## config.mk

```make
export PLATFORM = asap7
export DESIGN_NAME = vga_timing_gen
export DESIGN_NICKNAME = d
export VERILOG_FILES = /design/src/rtl/vga_timing_gen.sv
export SDC_FILE = /design/constraint.sdc
export NUM_CORES = 1
export LEC_CHECK = 0
export ABC_AREA = 1
export BUFFER_PORTS_ARGS = -buffer_cell BUFx2_ASAP7_75t_R
export CAP_MARGIN = 20
export CELL_PAD_IN_SITES_DETAIL_PLACEMENT = 1
export CELL_PAD_IN_SITES_GLOBAL_PLACEMENT = 1
export CORE_AREA = 1.2 1.2 10.7 10.9
export CORNER = BC
export DETAILED_ROUTE_END_ITERATION = 16
export DIE_AREA = 0 0 11.9 12.1
export PLACE_DENSITY_LB_ADDON = 0.3
export SYNTH_ARGS = -nofsm -noshare
export SYNTH_HDL_FRONTEND = slang
export SYNTH_SLANG_ARGS = --single-unit
```

## constraint.sdc

```tcl
# times in ps, capacitances in fF
create_clock -name clk -period 170 [get_ports clk]
set_clock_uncertainty 10 [all_clocks]
set_input_delay 25.5 -clock clk [delete_from_list [all_inputs] [get_ports clk]]
set_output_delay 25.5 -clock clk [all_outputs]
set_load 0.5 [all_outputs]
```

## src/rtl/vga_timing_gen.sv

```systemverilog
// Parametrised VGA raster timing generator with pixel-clock divider and enable freeze.
// Define VGA_FRAME_COUNTER_EN to add the 8-bit frame_cnt output.
module vga_timing_gen #(
  parameter int H_VISIBLE  = 640,
  parameter int H_FRONT    = 16,
  parameter int H_SYNC     = 96,
  parameter int H_BACK     = 48,
  parameter int V_VISIBLE  = 480,
  parameter int V_FRONT    = 10,
  parameter int V_SYNC     = 2,
  parameter int V_BACK     = 33,
  parameter bit H_SYNC_POL = 1'b0,
  parameter bit V_SYNC_POL = 1'b0,
  parameter int CLK_DIV    = 1,
  parameter int CW         = 10
) (
  input  logic          clk,
  input  logic          rst,
  input  logic          enable,
  output logic          pix_stb,
  output logic [CW-1:0] hpos,
  output logic [CW-1:0] vpos,
  output logic          hsync,
  output logic          vsync,
  output logic          display_on,
  output logic          line_start,
  output logic          frame_start
`ifdef VGA_FRAME_COUNTER_EN
  ,
  output logic [7:0]    frame_cnt
`endif
);

  localparam int H_TOTAL = H_VISIBLE + H_FRONT + H_SYNC + H_BACK;
  localparam int V_TOTAL = V_VISIBLE + V_FRONT + V_SYNC + V_BACK;
  localparam int DW = (CLK_DIV > 1) ? $clog2(CLK_DIV) : 1;

  localparam logic [DW-1:0] DIV_LAST = DW'(CLK_DIV - 1);
  localparam logic [CW-1:0] H_LAST   = CW'(H_TOTAL - 1);
  localparam logic [CW-1:0] V_LAST   = CW'(V_TOTAL - 1);

  localparam logic [31:0] H_VIS  = 32'(H_VISIBLE);
  localparam logic [31:0] HS_BEG = 32'(H_VISIBLE + H_FRONT);
  localparam logic [31:0] HS_END = 32'(H_VISIBLE + H_FRONT + H_SYNC);
  localparam logic [31:0] V_VIS  = 32'(V_VISIBLE);
  localparam logic [31:0] VS_BEG = 32'(V_VISIBLE + V_FRONT);
  localparam logic [31:0] VS_END = 32'(V_VISIBLE + V_FRONT + V_SYNC);

  if (CLK_DIV < 1) begin : g_bad_div
    $error("vga_timing_gen: CLK_DIV must be >= 1");
  end
  if (longint'(H_TOTAL) > (longint'(1) << CW)) begin : g_bad_hcw
    $error("vga_timing_gen: H_TOTAL-1 does not fit in CW bits");
  end
  if (longint'(V_TOTAL) > (longint'(1) << CW)) begin : g_bad_vcw
    $error("vga_timing_gen: V_TOTAL-1 does not fit in CW bits");
  end

  logic [DW-1:0] div_q, div_d;
  logic [CW-1:0] hpos_q, hpos_d;
  logic [CW-1:0] vpos_q, vpos_d;
  logic          h_wrap, v_wrap;
  logic          h_in_sync, v_in_sync;

  assign h_wrap  = (hpos_q == H_LAST);
  assign v_wrap  = (vpos_q == V_LAST);
  assign pix_stb = enable & (div_q == DIV_LAST);

  always_comb begin
    div_d  = div_q;
    hpos_d = hpos_q;
    vpos_d = vpos_q;
    if (enable) begin
      div_d = (div_q == DIV_LAST) ? '0 : div_q + 1'b1;
    end
    if (pix_stb) begin
      hpos_d = h_wrap ? '0 : hpos_q + 1'b1;
      if (h_wrap) begin
        vpos_d = v_wrap ? '0 : vpos_q + 1'b1;
      end
    end
  end

  always_ff @(posedge clk or posedge rst) begin
    if (rst) begin
      div_q  <= '0;
      hpos_q <= '0;
      vpos_q <= '0;
    end else begin
      div_q  <= div_d;
      hpos_q <= hpos_d;
      vpos_q <= vpos_d;
    end
  end

  // Decode straight off the counter registers so every output describes the same pixel.
  assign h_in_sync = (32'(hpos_q) >= HS_BEG) && (32'(hpos_q) < HS_END);
  assign v_in_sync = (32'(vpos_q) >= VS_BEG) && (32'(vpos_q) < VS_END);

  assign hpos        = hpos_q;
  assign vpos        = vpos_q;
  assign hsync       = h_in_sync ? H_SYNC_POL : ~H_SYNC_POL;
  assign vsync       = v_in_sync ? V_SYNC_POL : ~V_SYNC_POL;
  assign display_on  = (32'(hpos_q) < H_VIS) && (32'(vpos_q) < V_VIS);
  assign line_start  = pix_stb & (hpos_q == '0);
  assign frame_start = pix_stb & (hpos_q == '0) & (vpos_q == '0);

`ifdef VGA_FRAME_COUNTER_EN
  logic [7:0] fcnt_q, fcnt_d;

  always_comb begin
    fcnt_d = fcnt_q;
    if (pix_stb & h_wrap & v_wrap) begin
      fcnt_d = fcnt_q + 8'd1;
    end
  end

  always_ff @(posedge clk or posedge rst) begin
    if (rst) begin
      fcnt_q <= '0;
    end else begin
      fcnt_q <= fcnt_d;
    end
  end

  assign frame_cnt = fcnt_q;
`endif

endmodule

```

# After elaboration in Yosys (flattened, before gate mapping)
# Cells that the tools add are included.
dict set report word_totals {
  reg_bits 21
  latchBits 0
  ram_bits 0
  mem_bits_ro 0
  inputBits 3
  out_inout_bits 26
  elab_cells 29
  n_memories 0
}
dict set report op_classes {
  addsub 3
  n_mul 0
  div_mod_pow 0
  n_lt_le_gt_ge 6
  eq_ne 2
  shifts 0
  mux 5
  bitwise 4
  reduce_logical 6
}
# cell n
set ops {}
lappend ops {{$add A10 B1 Y10 const B} 2}
lappend ops {{$eq A10 B10 Y1 const B} 2}
lappend ops {{$logic_not A10 Y1} 2}
lappend ops {{$lt A10 B10 Y1 const B} 2}
lappend ops {{$lt A10 B9 Y1 const B} 2}
lappend ops {{$mux W10} 2}
lappend ops {{$ge A10 B10 Y1 const B} 1}
lappend ops {{$ge A10 B9 Y1 const B} 1}
lappend ops {{$and A1 B1 Y1} 3}
lappend ops {{$logic_and A1 B1 Y1} 3}
lappend ops {{$mux W1} 3}
lappend ops {{$reduce_and A2 Y1} 1}
lappend ops {{$add A1 B1 Y1 const B} 1}
lappend ops {{$not A1 Y1} 1}

# Logic depth before layout (Yosys ltp)
# Gate-level depths: netlist of the first run.
dict set report logic_depth {
  word_depth 4
  ltp_mapped 9
  ltp_nobuf 8
}

# Worst setup path before layout of the first run
# No wires, ideal clock.
dict set report synth_path {
  kind {reg2reg}
  from {register hpos_q[6], in the netlist hpos[6]}
  to {register vpos_q[1], in the netlist vpos[1]}
  setup_time_ps 14.7
  arrival_time_ps 165.7
  required_ps 145.3
  path_slack_ps -20.4
  stages_incl_launch_ff 8
  n_path_buf 0
  synth_period_minus_slack_ps 190.4
  path_cell_list {DFFASRHQNx1 -> NAND2x2 -> NOR2x1 -> NAND2x2 -> INVx3 -> NAND2x2 -> NOR2x2 -> XOR2x2}
}
dict set report synth_via {
  elab_chain_cells 2
}
# element line_no
set synth_rtl {}
lappend synth_rtl {{start, declared} 60} ;# logic [CW-1:0] hpos_q, hpos_d;
lappend synth_rtl {{start signal, assigned} 91} ;# hpos_q <= hpos_d;
lappend synth_rtl {{$eq A10 B10 Y1} 65} ;# assign h_wrap = (hpos_q == H_LAST);
lappend synth_rtl {{$reduce_and A2 Y1 (no source line)} -}
lappend synth_rtl {{end signal, assigned} 92} ;# vpos_q <= vpos_d;
lappend synth_rtl {{end, declared} 61} ;# logic [CW-1:0] vpos_q, vpos_d;
# Every way passes these cells.
# A chain may end at the register's enable or synchronous reset.

# Worst setup path after layout of the first run
dict set report layout_path {
  from {register vpos_q[6], in the netlist vpos[6]}
  to {output frame_start}
}
dict set report layout_via {
  elab_chain_cells 2
}
# element line_no
set layout_rtl {}
lappend layout_rtl {{$logic_not A10 Y1} 106} ;# assign frame_start = pix_stb & (hpos_q == '0) & (vpos_q == '0);
lappend layout_rtl {{$and A1 B1 Y1} 106}
lappend layout_rtl {{end, declared} 27} ;# output logic frame_start
# Every way passes these cells.

==> impl_metrics.xml, run 1 <==
<?xml version="1.0" encoding="UTF-8"?>
<metrics>
  <group name="clock_tree">
    <metric name="clk_root_buffer_cell" unit="">BUFx2_ASAP7_75t_R</metric>
    <metric name="clock_latency" unit="ps">35</metric>
    <metric name="clock_tree_from_tritoncts" unit="">built</metric>
    <metric name="cts_buffers" unit="">3</metric>
    <metric name="worst_setup_hold_path_clk_slew" unit="ps">26</metric>
    <metric name="cts_buffer_depth" unit="">2</metric>
    <metric name="cts-hold-fix-buffers" unit="">0</metric>
    <metric name="ctsHtreeMaxLevel" unit="">1</metric>
    <metric name="clock_sink_count" unit="">20</metric>
  </group>
  <group name="global_routing">
    <metric name="first_pass_grt_wire_length" unit="µm">887</metric>
    <metric name="largest_net_degree_at_the_start_of_global_routing" unit="">21</metric>
    <metric name="grt_pass1_vias" unit="">1860</metric>
    <metric name="track_usage" unit="%">4.85</metric>
    <metric name="grt_overflow_total" unit="">0</metric>
  </group>
  <group name="sta">
    <metric name="unrepaired_setup_endpoints_after_global_routing" unit="">yes</metric>
    <metric name="worst_slew_pin_slew" unit="ps">131</metric>
    <metric name="finalCriticalPeriod" unit="ps">203</metric>
    <metric name="setup_viol" unit="">19</metric>
    <metric name="timing.final.max_slew_violations" unit="">0</metric>
    <metric name="timing.max_slew.rel_slack" unit="%">59.1</metric>
    <metric name="achievable-frequency" unit="GHz">4.94</metric>
    <metric name="tns" unit="ps">-284</metric>
    <metric name="timing.final.crit_share" unit="%">119</metric>
    <metric name="setup_slack" unit="ps">-32.5</metric>
    <metric name="report.final.hold_viol_count" unit="">0</metric>
  </group>
  <group name="finish">
    <metric name="layout.cells.most_common" unit="">BUFx3_ASAP7_75t_R</metric>
    <metric name="post_route_cells_drive_above_1_share" unit="%">56.8</metric>
    <metric name="layout.core_utilization" unit="%">39.7</metric>
    <metric name="antenna_cells" unit="">0</metric>
    <metric name="area_growth_syn_to_layout" unit="%">63.5</metric>
    <metric name="final_net_count" unit="">299</metric>
    <metric name="layout_common_cells" unit="">81 x BUFx3_ASAP7_75t_R, 24 x NOR2x1_ASAP7_75t_R, 20 x BUFx2_ASAP7_75t_R, 20 x DFFASRHQNx1_ASAP7_75t_R, 20 x TIEHIx1_ASAP7_75t_R</metric>
  </group>
  <group name="synthesis">
    <metric name="synth.top_cells.by_area" unit="">DFFASRHQNx1_ASAP7_75t_R 35%, NOR2x1_ASAP7_75t_R 11%, NAND2x1_ASAP7_75t_R 8.5%</metric>
    <metric name="post_synth_instance_area" unit="µm²">21.7</metric>
    <metric name="yosys.area.top_type_share" unit="%">35.0</metric>
    <metric name="ys_seq_area_share" unit="%">35.0</metric>
    <metric name="synth-seq-cells" unit="">20</metric>
    <metric name="post_synth_num_cell_types" unit="">30</metric>
    <metric name="netlist_instances" unit="">166</metric>
    <metric name="synthesis.yosys.warnings" unit="">1</metric>
    <metric name="synth_largest_area_cell" unit="">DFFASRHQNx1_ASAP7_75t_R</metric>
    <metric name="avgSynthCellArea" unit="µm²">0.131</metric>
  </group>
  <group name="die">
    <metric name="die_boundary_height" unit="µm">12.1</metric>
    <metric name="count_of_pins_on_the_block_boundary" unit="">29</metric>
    <metric name="core_region_area" unit="µm²">89.3</metric>
    <metric name="fp.dieW" unit="µm">11.9</metric>
    <metric name="initial_utilization" unit="%">24.3</metric>
    <metric name="number_of_placement_rows" unit="">35</metric>
    <metric name="design.die.area" unit="µm²">144</metric>
  </group>
  <group name="worst_setup_path">
    <metric name="crit-reg2reg-launch" unit="">hpos[4]</metric>
    <metric name="setup.worst_path.start_class" unit="">flop</metric>
    <metric name="critical-path-max-stage-delay" unit="ps">54</metric>
    <metric name="worst-endpoint-arrival" unit="ps">167</metric>
    <metric name="cell_by_cell_trace_of_the_critical_path" unit="">BUFx3 &gt; NAND2x1 &gt; OR4x1 &gt; NOR3x1 &gt; BUFx3</metric>
    <metric name="rrSetupSlack" unit="ps">-17</metric>
    <metric name="cpMaxStageDelayCell" unit="">DFFASRHQNx1_ASAP7_75t_R</metric>
    <metric name="timing.reg2reg.worst_path_depth" unit="">9</metric>
    <metric name="critPathRequiredTime" unit="ps">135</metric>
    <metric name="timing.critical_path.to_type" unit="">output port</metric>
    <metric name="crit_fanout" unit="">4</metric>
    <metric name="path_class" unit="">reg -&gt; out</metric>
    <metric name="crit_top_cell" unit="">BUFx3_ASAP7_75t_R</metric>
    <metric name="regToRegEndpoint" unit="">hpos[9]</metric>
  </group>
  <group name="placement">
    <metric name="port_buffers" unit="">28</metric>
    <metric name="routabilityCongestion" unit="">0.518</metric>
    <metric name="detailedPlacementHpwl" unit="µm">430</metric>
    <metric name="setup_ws_pre_cts" unit="ps">-4.19</metric>
  </group>
  <group name="drt">
    <metric name="drt-m2-wl" unit="µm">219</metric>
    <metric name="drc" unit="">0</metric>
    <metric name="detail_route.iter0.violations" unit="">16</metric>
    <metric name="detailroute.wirelength.m4" unit="µm">28</metric>
    <metric name="m3WireLength" unit="µm">302</metric>
    <metric name="vias_per_cell" unit="">4.89</metric>
    <metric name="totalWireLength" unit="µm">559</metric>
    <metric name="routed_wire_length_per_instance" unit="µm">1.54</metric>
    <metric name="dr.pass1.iters" unit="">2</metric>
    <metric name="ant_nets" unit="">0</metric>
    <metric name="vias" unit="">1780</metric>
  </group>
  <group name="status">
    <metric name="status" unit="">complete, but fails checks</metric>
    <metric name="failed_checks" unit="">setup timing</metric>
  </group>
  <group name="pwr">
    <metric name="power.internal" unit="µW">553</metric>
    <metric name="power.net_switching" unit="µW">346</metric>
    <metric name="swShare" unit="%">38.5</metric>
    <metric name="p_leak" unit="nW">24.8</metric>
    <metric name="pwr-share-comb" unit="%">66.8</metric>
    <metric name="fraction_of_power_consumed_by_sequential_logic" unit="%">24.3</metric>
    <metric name="powerDensity" unit="nW/µm²">25400</metric>
    <metric name="share_of_power_burned_in_the_clock_network" unit="%">8.9</metric>
    <metric name="vdd_drop_max" unit="mV">6.25</metric>
  </group>
  <group name="flow_run">
    <metric name="max-cap-violations" unit="">0</metric>
  </group>
  <group name="hold_path">
    <metric name="min_path_type" unit="">in -&gt; async</metric>
  </group>
</metrics>
critical path, delay by kind of cell (launching register included):
| family | cells | cell delay (ps) |
|---|---|---|
| buf+inv | 2 | 33 |
| simple gates | 3 | 45 |
| flops | 1 | 54 |
flip-flops by register name, indices dropped and copies added, names as in the netlist:
signal	cells
hpos	10
vpos	10
repair_timing:
action	in CTS	in global routing
hold endpoints to repair	0	0
resized for setup	35	17
pin swaps	18	11
endpoints found under the setup margin	25	32
setup buffers	24	16
worst max path at each step:
| stage | from | endpoint | slack, ps | depth (start not counted) |
|---|---|---|---|---|
| finish | vpos[6] | frame_start | -33 | 5 |
| global route | vpos[6] | frame_start | -39 | 5 |
| CTS | hpos[8] | frame_start | -34 | 5 |
| detailed placement | hpos[6] | hpos[9] | -4 | 8 |
| global placement | hpos[4] | vpos[5] | -2 | 6 |
| floorplan | hpos[6] | vpos[1] | -20 | 7 |
synthesized netlist by cell type:
| library cell | instances |
|---|---|
| NOR2x1_ASAP7_75t_R | 27 |
| INVx1_ASAP7_75t_R | 25 |
| NAND2x1_ASAP7_75t_R | 21 |
| DFFASRHQNx1_ASAP7_75t_R | 20 |
| NAND3x1_ASAP7_75t_R | 7 |
| NOR2x2_ASAP7_75t_R | 7 |
| AND2x2_ASAP7_75t_R | 6 |
| OAI21x1_ASAP7_75t_R | 6 |
| XOR2x2_ASAP7_75t_R | 6 |
| NAND2x2_ASAP7_75t_R | 4 |
| NOR3x1_ASAP7_75t_R | 4 |
| AND3x1_ASAP7_75t_R | 3 |
| AND4x1_ASAP7_75t_R | 3 |
| AO21x1_ASAP7_75t_R | 3 |
| AOI21x1_ASAP7_75t_R | 3 |
| OA21x2_ASAP7_75t_R | 3 |
| BUFx3_ASAP7_75t_R | 2 |
| INVx2_ASAP7_75t_R | 2 |
| INVx4_ASAP7_75t_R | 2 |
| OR4x1_ASAP7_75t_R | 2 |
| AND4x2_ASAP7_75t_R | 1 |
| AOI22x1_ASAP7_75t_R | 1 |
| BUFx2_ASAP7_75t_R | 1 |
| BUFx6f_ASAP7_75t_R | 1 |
| INVx3_ASAP7_75t_R | 1 |
| OR2x2_ASAP7_75t_R | 1 |
| OR4x2_ASAP7_75t_R | 1 |
| OR5x1_ASAP7_75t_R | 1 |
| TIEHIx1_ASAP7_75t_R | 1 |
| XNOR2x2_ASAP7_75t_R | 1 |
layout make-up:
type	instances	area [µm²]
Tie cell	20	0.875
Timing Repair Buffer	110	10.0
Sequential cell	20	7.58
Fill cell	594	53.9
Clock buffer	3	0.219
Inverter	30	1.63
Tap cell	70	2.04
Multi-Input combinational cell	111	13.0
power by group through the flow:
stage | clock, mW | combinational [mW] | sequential (mW)
final | 0.0796 | 0.600 | 0.218
after global routing | 0.0878 | 0.624 | 0.221
after CTS | 0.0817 | 0.556 | 0.224
after detailed placement | 0 | 0.396 | 0.243
after global placement | 0 | 0.395 | 0.242
after floorplan | 0 | 0.211 | 0.258
stage by stage:
step / area (µm²) / hold WS (ps) / instances / power (mW)
after global placement: 30.4 / 47.3 / 326 / 0.637
after detailed placement: 30.4 / 48.0 / 326 / 0.639
after global routing: 35.4 / 12.5 / 364 / 0.934
after CTS: 34.1 / 10.7 / 353 / 0.862
after floorplan: 22.5 / 28.5 / 185 / 0.469
final: 35.4 / 10.4 / 364 / 0.898
logic make-up after synthesis:
group,Yosys count,share of synthesized area [%]
compound gates,16,8.14
xor+xnor,7,5.18
buf+inv,34,8.55
flops,20,35.0
other cells,1,0.202
simple gates,88,42.9
routing by layer:
| metal | GRT usage, % | up-vias | part of all wire, % |
|---|---|---|---|
| M7 | 0 | - | 0 |
| M6 | 0 | 0 | 0 |
| M5 | 0.846 | 0 | 1.6 |
| M4 | 1.27 | 16 | 5.0 |
| M3 | 11.0 | 51 | 54 |
| M2 | 10.1 | 969 | 39 |
| M1 | - | 744 | - |
No activity file was read; power rests on OpenSTA's default activity.
==> inputs of run 2 (changes only) <==
--- a/config.mk
+++ b/config.mk
@@ -6,7 +6,7 @@
 export NUM_CORES = 1
 export LEC_CHECK = 0
 export ABC_AREA = 1
-export BUFFER_PORTS_ARGS = -buffer_cell BUFx2_ASAP7_75t_R
+export BUFFER_PORTS_ARGS = -buffer_cell BUFx4_ASAP7_75t_R
 export CAP_MARGIN = 20
 export CELL_PAD_IN_SITES_DETAIL_PLACEMENT = 1
 export CELL_PAD_IN_SITES_GLOBAL_PLACEMENT = 1
==> run 2 against run 1 <==
The run still ends with setup timing unresolved. Utilization increased by 2.3 points. Die area unchanged. Sequential cell count unchanged. Clock power increased by 2%. Critical endpoint is now hsync.
==> impl_metrics.xml, run 2 (synthesized netlist as in run 1, its figures left out) <==
<?xml version="1.0" encoding="UTF-8"?>
<metrics>
  <group name="sta">
    <metric name="setup_viol" unit="">20</metric>
    <metric name="setup_slack" unit="ps">-33.3</metric>
    <metric name="timing.final.crit_share" unit="%">120</metric>
    <metric name="finalCriticalPeriod" unit="ps">203</metric>
    <metric name="hold_ws" unit="ps">2.80</metric>
    <metric name="report.final.hold_viol_count" unit="">0</metric>
    <metric name="tns" unit="ps">-343</metric>
    <metric name="achievable-frequency" unit="GHz">4.92</metric>
    <metric name="unrepaired_setup_endpoints_after_global_routing" unit="">yes</metric>
    <metric name="worst_slew_pin_slew" unit="ps">47.9</metric>
    <metric name="timing.final.max_slew_violations" unit="">0</metric>
    <metric name="timing.max_slew.rel_slack" unit="%">85.0</metric>
  </group>
  <group name="pwr">
    <metric name="p_total" unit="µW">919</metric>
    <metric name="vdd_drop_max" unit="mV">4.91</metric>
    <metric name="p_leak" unit="nW">28.1</metric>
    <metric name="powerDensity" unit="nW/µm²">24600</metric>
  </group>
  <group name="finish">
    <metric name="n_fill_cell" unit="">610</metric>
    <metric name="fin_area" unit="µm²">37.4</metric>
    <metric name="layout_common_cells" unit="">77 x BUFx3_ASAP7_75t_R, 24 x NOR2x1_ASAP7_75t_R, 22 x BUFx6f_ASAP7_75t_R</metric>
    <metric name="multiInputGateArea" unit="µm²">13.0</metric>
    <metric name="layout.core_utilization" unit="%">41.9</metric>
    <metric name="antenna_cells" unit="">0</metric>
    <metric name="final_net_count" unit="">307</metric>
    <metric name="layout.cells.most_common" unit="">BUFx3_ASAP7_75t_R</metric>
    <metric name="layoutNonFillerInstCount" unit="">372</metric>
    <metric name="post_route_cells_drive_above_1_share" unit="%">58.3</metric>
    <metric name="area_growth_syn_to_layout" unit="%">72.7</metric>
    <metric name="area.sequential" unit="µm²">7.58</metric>
  </group>
  <group name="placement">
    <metric name="setup_ws_pre_cts" unit="ps">-5.06</metric>
    <metric name="placed_cells_incl_taps" unit="">331</metric>
    <metric name="postPlaceCellArea" unit="µm²">31.6</metric>
    <metric name="detailedPlacementHpwl" unit="µm">423</metric>
    <metric name="routabilityCongestion" unit="">0.521</metric>
    <metric name="port_buffers" unit="">28</metric>
  </group>
  <group name="status">
    <metric name="failed_checks" unit="">setup timing</metric>
    <metric name="status" unit="">complete, but fails checks</metric>
  </group>
  <group name="hold_path">
    <metric name="min_path_type" unit="">in -&gt; async</metric>
  </group>
  <group name="clock_tree">
    <metric name="clock_sink_count" unit="">20</metric>
    <metric name="clock_tree_from_tritoncts" unit="">built</metric>
    <metric name="cts_buffers" unit="">3</metric>
    <metric name="ctsHtreeMaxLevel" unit="">1</metric>
    <metric name="cts-hold-fix-buffers" unit="">0</metric>
    <metric name="worst_setup_hold_path_clk_slew" unit="ps">27</metric>
    <metric name="clk_root_buffer_cell" unit="">BUFx2_ASAP7_75t_R</metric>
    <metric name="clock_latency" unit="ps">35</metric>
    <metric name="cts_buffer_depth" unit="">2</metric>
  </group>
  <group name="global_routing">
    <metric name="grt_pass1_vias" unit="">1848</metric>
    <metric name="track_usage" unit="%">4.83</metric>
    <metric name="largest_net_degree_at_the_start_of_global_routing" unit="">21</metric>
    <metric name="first_pass_grt_wire_length" unit="µm">886</metric>
    <metric name="grt_overflow_total" unit="">0</metric>
  </group>
  <group name="drt">
    <metric name="detail_route.iter0.violations" unit="">40</metric>
    <metric name="vias_per_cell" unit="">4.92</metric>
    <metric name="totalWireLength" unit="µm">552</metric>
    <metric name="vias" unit="">1830</metric>
    <metric name="routed_wire_length_per_instance" unit="µm">1.48</metric>
    <metric name="drc" unit="">0</metric>
    <metric name="dr.pass1.iters" unit="">2</metric>
    <metric name="ant_nets" unit="">0</metric>
  </group>
  <group name="die">
    <metric name="number_of_placement_rows" unit="">35</metric>
    <metric name="core_region_area" unit="µm²">89.3</metric>
    <metric name="design.die.area" unit="µm²">144</metric>
    <metric name="count_of_pins_on_the_block_boundary" unit="">29</metric>
    <metric name="die_boundary_height" unit="µm">12.1</metric>
    <metric name="initial_utilization" unit="%">24.3</metric>
    <metric name="fp.dieW" unit="µm">11.9</metric>
  </group>
  <group name="flow_run">
    <metric name="max-cap-violations" unit="">0</metric>
  </group>
  <group name="worst_setup_path">
    <metric name="path_class" unit="">reg -&gt; out</metric>
    <metric name="timing.reg2reg.worst_path_depth" unit="">10</metric>
    <metric name="critPathRequiredTime" unit="ps">135</metric>
    <metric name="crit_fanout" unit="">3</metric>
    <metric name="timing.critical_path.to_type" unit="">output port</metric>
    <metric name="setup.worst_path.start_class" unit="">flop</metric>
    <metric name="worst-endpoint-arrival" unit="ps">168</metric>
  </group>
</metrics>
[run 2: cell types whose count changed in the layout (fill, tap and decap cells not counted), moves of 2 or more]
| cell | before | now |
|---|---|---|
| INVx4_ASAP7_75t_R | 3 | 6 |
| BUFx2_ASAP7_75t_R | 20 | 3 |
| BUFx3_ASAP7_75t_R | 81 | 77 |
| INVx1_ASAP7_75t_R | 16 | 14 |
| BUFx6f_ASAP7_75t_R | 10 | 22 |
| BUFx4_ASAP7_75t_R | 0 | 13 |
| BUFx4f_ASAP7_75t_R | 2 | 6 |
[run 2: path summary, 6_finish.rpt]
kind                         start  slack [ps]  endpoint
setup / recovery           hpos[5]         -33     hsync
hold / removal                 rst           3   vpos[0]
setup reg to reg           vpos[6]         -26   vpos[9]
hold reg to reg            hpos[5]          52   hpos[5]
max in group asynchronous      rst         134   vpos[4]
min in group clk            enable          21   hpos[0]
[run 2: final cells by class]
type,count,area share (%)
sequential,20,20.3
inverter,30,4.67
timing repair buffer,118,32.0
tie,20,2.34
multi-input combinational,111,34.7
tap,70,5.45
clock buffer,3,0.584
[run 2: timing repair]
action / 4_1_cts / 5_1_grt
cloned: 0 / 0
setup buffers: 30 / 14
endpoints found under the setup margin: 31 / 31
gates resized for setup: 53 / 24
pin swaps: 17 / 12
[run 2: critical path, cell delays in order (launching register included)]
cell and delay [ps]:
DFFASRHQNx1_ASAP7_75t_R 57, INVx4_ASAP7_75t_R 8, BUFx6f_ASAP7_75t_R 14, NAND2x2_ASAP7_75t_R 8, NOR2x1_ASAP7_75t_R 8, OR4x1_ASAP7_75t_R 25
BUFx4f_ASAP7_75t_R 14
[run 2: routing by layer]
metal	vias up	routed length, µm	GRT usage (%)
M7	-	0	0
M6	0	0	0
M5	0	9	0.818
M4	16	36	1.50
M3	55	297	10.5
M2	999	209	10.4
M1	760	-	-
[run 2: where the power goes]
group          switching (mW)  internal (mW)
clock network          0.0571         0.0243
registers              0.0299          0.192
logic                   0.257          0.359
==> inputs of run 3 (changes only) <==
--- a/config.mk
+++ b/config.mk
@@ -15,6 +15,7 @@
 export DETAILED_ROUTE_END_ITERATION = 16
 export DIE_AREA = 0 0 11.9 12.1
 export PLACE_DENSITY_LB_ADDON = 0.3
+export SETUP_SLACK_MARGIN = 10.0
 export SYNTH_ARGS = -nofsm -noshare
 export SYNTH_HDL_FRONTEND = slang
 export SYNTH_SLANG_ARGS = --single-unit
==> run 3 against run 2 <==
The run still ends with setup timing unresolved. Combinational power grew 14%. Maximum frequency fell by 0.62%. Wire length up 4.3%. Count of clock-buffer cells in the layout unchanged. Global-route usage rose by 0.16 points. Largest power group unchanged. Critical path type unchanged. Critical endpoint is now frame_start.
==> impl_metrics.xml, run 3 (synthesized netlist as in run 1, its figures left out) <==
<?xml version="1.0" encoding="UTF-8"?>
<metrics>
  <group name="status">
    <metric name="status" unit="">complete, but fails checks</metric>
    <metric name="failed_checks" unit="">setup timing</metric>
  </group>
  <group name="global_routing">
    <metric name="largest_net_degree_at_the_start_of_global_routing" unit="">21</metric>
    <metric name="first_pass_grt_wire_length" unit="µm">918</metric>
    <metric name="grt_overflow_total" unit="">0</metric>
    <metric name="track_usage" unit="%">4.99</metric>
    <metric name="grt_pass1_vias" unit="">1999</metric>
  </group>
  <group name="flow_run">
    <metric name="max-cap-violations" unit="">0</metric>
  </group>
  <group name="pwr">
    <metric name="power.internal" unit="µW">635</metric>
    <metric name="power.net_switching" unit="µW">369</metric>
    <metric name="swShare" unit="%">36.7</metric>
    <metric name="share_of_power_burned_in_the_clock_network" unit="%">8.0</metric>
    <metric name="vdd_drop_max" unit="mV">5.99</metric>
    <metric name="p_leak" unit="nW">30.3</metric>
    <metric name="powerDensity" unit="nW/µm²">25500</metric>
    <metric name="pwr-share-comb" unit="%">70.0</metric>
    <metric name="p_total" unit="mW">1.00</metric>
    <metric name="fraction_of_power_consumed_by_sequential_logic" unit="%">22.0</metric>
  </group>
  <group name="sta">
    <metric name="finalCriticalPeriod" unit="ps">205</metric>
    <metric name="timing.final.max_slew_violations" unit="">0</metric>
    <metric name="achievable-frequency" unit="GHz">4.89</metric>
    <metric name="unrepaired_setup_endpoints_after_global_routing" unit="">yes</metric>
    <metric name="setup_slack" unit="ps">-34.5</metric>
    <metric name="timing.final.crit_share" unit="%">120</metric>
    <metric name="timing.max_slew.rel_slack" unit="%">84.8</metric>
    <metric name="setup_viol" unit="">19</metric>
    <metric name="tns" unit="ps">-287</metric>
    <metric name="report.final.hold_viol_count" unit="">0</metric>
    <metric name="worst_slew_pin_slew" unit="ps">48.7</metric>
  </group>
  <group name="clock_tree">
    <metric name="cts_buffer_depth" unit="">2</metric>
    <metric name="clock_tree_from_tritoncts" unit="">built</metric>
    <metric name="cts-hold-fix-buffers" unit="">0</metric>
    <metric name="clock_sink_count" unit="">20</metric>
    <metric name="ctsHtreeMaxLevel" unit="">1</metric>
    <metric name="cts_buffers" unit="">3</metric>
    <metric name="clk_root_buffer_cell" unit="">BUFx2_ASAP7_75t_R</metric>
    <metric name="worst_setup_hold_path_clk_slew" unit="ps">26</metric>
    <metric name="clock_latency" unit="ps">35</metric>
  </group>
  <group name="finish">
    <metric name="layout.cells.most_common" unit="">BUFx3_ASAP7_75t_R</metric>
    <metric name="area.sequential" unit="µm²">7.58</metric>
    <metric name="post_route_cells_drive_above_1_share" unit="%">62.9</metric>
    <metric name="multiInputGateArea" unit="µm²">13.3</metric>
    <metric name="layout_common_cells" unit="">87 x BUFx3_ASAP7_75t_R, 30 x BUFx6f_ASAP7_75t_R, 21 x NOR2x1_ASAP7_75t_R</metric>
    <metric name="n_fill_cell" unit="">596</metric>
    <metric name="area_growth_syn_to_layout" unit="%">81.6</metric>
    <metric name="antenna_cells" unit="">0</metric>
    <metric name="layout.core_utilization" unit="%">44.1</metric>
    <metric name="final_net_count" unit="">320</metric>
    <metric name="fin_area" unit="µm²">39.4</metric>
  </group>
  <group name="placement">
    <metric name="setup_ws_pre_cts" unit="ps">-7.29</metric>
    <metric name="routabilityCongestion" unit="">0.556</metric>
    <metric name="port_buffers" unit="">28</metric>
    <metric name="detailedPlacementHpwl" unit="µm">429</metric>
    <metric name="postPlaceCellArea" unit="µm²">31.2</metric>
  </group>
  <group name="worst_setup_path">
    <metric name="crit-reg2reg-launch" unit="">hpos[9]</metric>
    <metric name="path_class" unit="">reg -&gt; out</metric>
    <metric name="crit_end" unit="">frame_start</metric>
    <metric name="timing.critical_path.to_type" unit="">output port</metric>
    <metric name="regToRegEndpoint" unit="">vpos[0]</metric>
    <metric name="startpoint" unit="">hpos[7]</metric>
    <metric name="critical-path-max-stage-delay" unit="ps">46</metric>
    <metric name="cell_by_cell_trace_of_the_critical_path" unit="">BUFx3 &gt; AND4x1 &gt; NAND3x2 &gt; NOR3x1 &gt; BUFx4f</metric>
    <metric name="path_delay_family" unit="">simple AND/OR/NAND/NOR gates</metric>
    <metric name="cpMaxStageDelayCell" unit="">DFFASRHQNx1_ASAP7_75t_R</metric>
    <metric name="critPathRequiredTime" unit="ps">135</metric>
    <metric name="timing.critical_path.depth" unit="">5</metric>
    <metric name="worst-endpoint-arrival" unit="ps">169</metric>
    <metric name="worstPathBufferInverterCount" unit="">2</metric>
    <metric name="timing.reg2reg.worst_path_depth" unit="">10</metric>
    <metric name="crit_fanout" unit="">4</metric>
    <metric name="rrSetupSlack" unit="ps">-15</metric>
    <metric name="setup.worst_path.start_class" unit="">flop</metric>
  </group>
  <group name="drt">
    <metric name="ant_nets" unit="">0</metric>
    <metric name="dr.pass1.iters" unit="">2</metric>
    <metric name="totalWireLength" unit="µm">576</metric>
    <metric name="routed_wire_length_per_instance" unit="µm">1.50</metric>
    <metric name="vias" unit="">1894</metric>
    <metric name="detailroute.wirelength.m4" unit="µm">31</metric>
    <metric name="detail_route.iter0.violations" unit="">9</metric>
    <metric name="drt-m2-wl" unit="µm">214</metric>
    <metric name="vias_per_cell" unit="">4.92</metric>
    <metric name="drc" unit="">0</metric>
    <metric name="m3WireLength" unit="µm">316</metric>
  </group>
  <group name="hold_path">
    <metric name="min_path_type" unit="">in -&gt; async</metric>
  </group>
  <group name="die">
    <metric name="count_of_pins_on_the_block_boundary" unit="">29</metric>
    <metric name="initial_utilization" unit="%">24.3</metric>
    <metric name="number_of_placement_rows" unit="">35</metric>
    <metric name="fp.dieW" unit="µm">11.9</metric>
    <metric name="core_region_area" unit="µm²">89.3</metric>
    <metric name="design.die.area" unit="µm²">144</metric>
    <metric name="die_boundary_height" unit="µm">12.1</metric>
  </group>
</metrics>
run 3: cell types whose count changed in the layout (fill, tap and decap cells not counted), sizes merged:
cell	change
BUF	+13
run 3: layer usage:
| metal | vias up | track usage, % | part of all wire, % |
|---|---|---|---|
| M4 | 17 | 1.50 | 5.4 |
| M6 | 0 | 0 | 0 |
| M7 | - | 0 | 0 |
| M3 | 51 | 10.9 | 55 |
| M1 | 786 | - | - |
| M2 | 1040 | 10.5 | 37 |
| M5 | 0 | 1.18 | 2.3 |
run 3: through the flow:
step	hold WS, ps	instances
floorplan	28.5	185
finish	4.06	385
global route	1.83	385
CTS	2.91	372
detailed placement	36.7	327
global placement	36.0	327
run 3: worst min-delay path by stage:
stage / endpoint / cells past startpoint / slack [ps]
2_1_floorplan: hpos[0] / 1 / 29
3_3_place_gp: hpos[5] / 1 / 36
3_5_place_dp: hpos[5] / 1 / 37
4_1_cts: vpos[1] / 3 / 3
5_1_grt: vpos[2] / 3 / 2
6_report: vpos[2] / 3 / 4
run 3: worst register-to-register path: cells and delay by family, from the launching register on:
kind / cells / stage delay, ps
buffers and inverters: 4 / 60
flip-flops: 1 / 48
AND/OR/NAND/NOR: 6 / 55
run 3: cell type report:
type | count | area share, %
Clock buffer | 3 | 0.556
Multi-Input combinational cell | 111 | 33.8
Inverter | 30 | 4.63
Tap cell | 70 | 5.19
Timing Repair Buffer | 131 | 34.4
Sequential cell | 20 | 19.3
Tie cell | 20 | 2.22
run 3: timing repair:
action	4_1_cts	5_1_grt
pin swaps	19	28
setup endpoints to repair	38	40
gates resized for setup	67	32
setup buffers	44	19
run 3: power groups by stage:
stage	Clock (mW)	Combinational [mW]	Sequential, mW
CTS	0.0838	0.615	0.224
floorplan	0	0.211	0.258
global route	0.0888	0.731	0.223
finish	0.0804	0.703	0.221
global placement	0	0.420	0.244
detailed placement	0	0.422	0.245
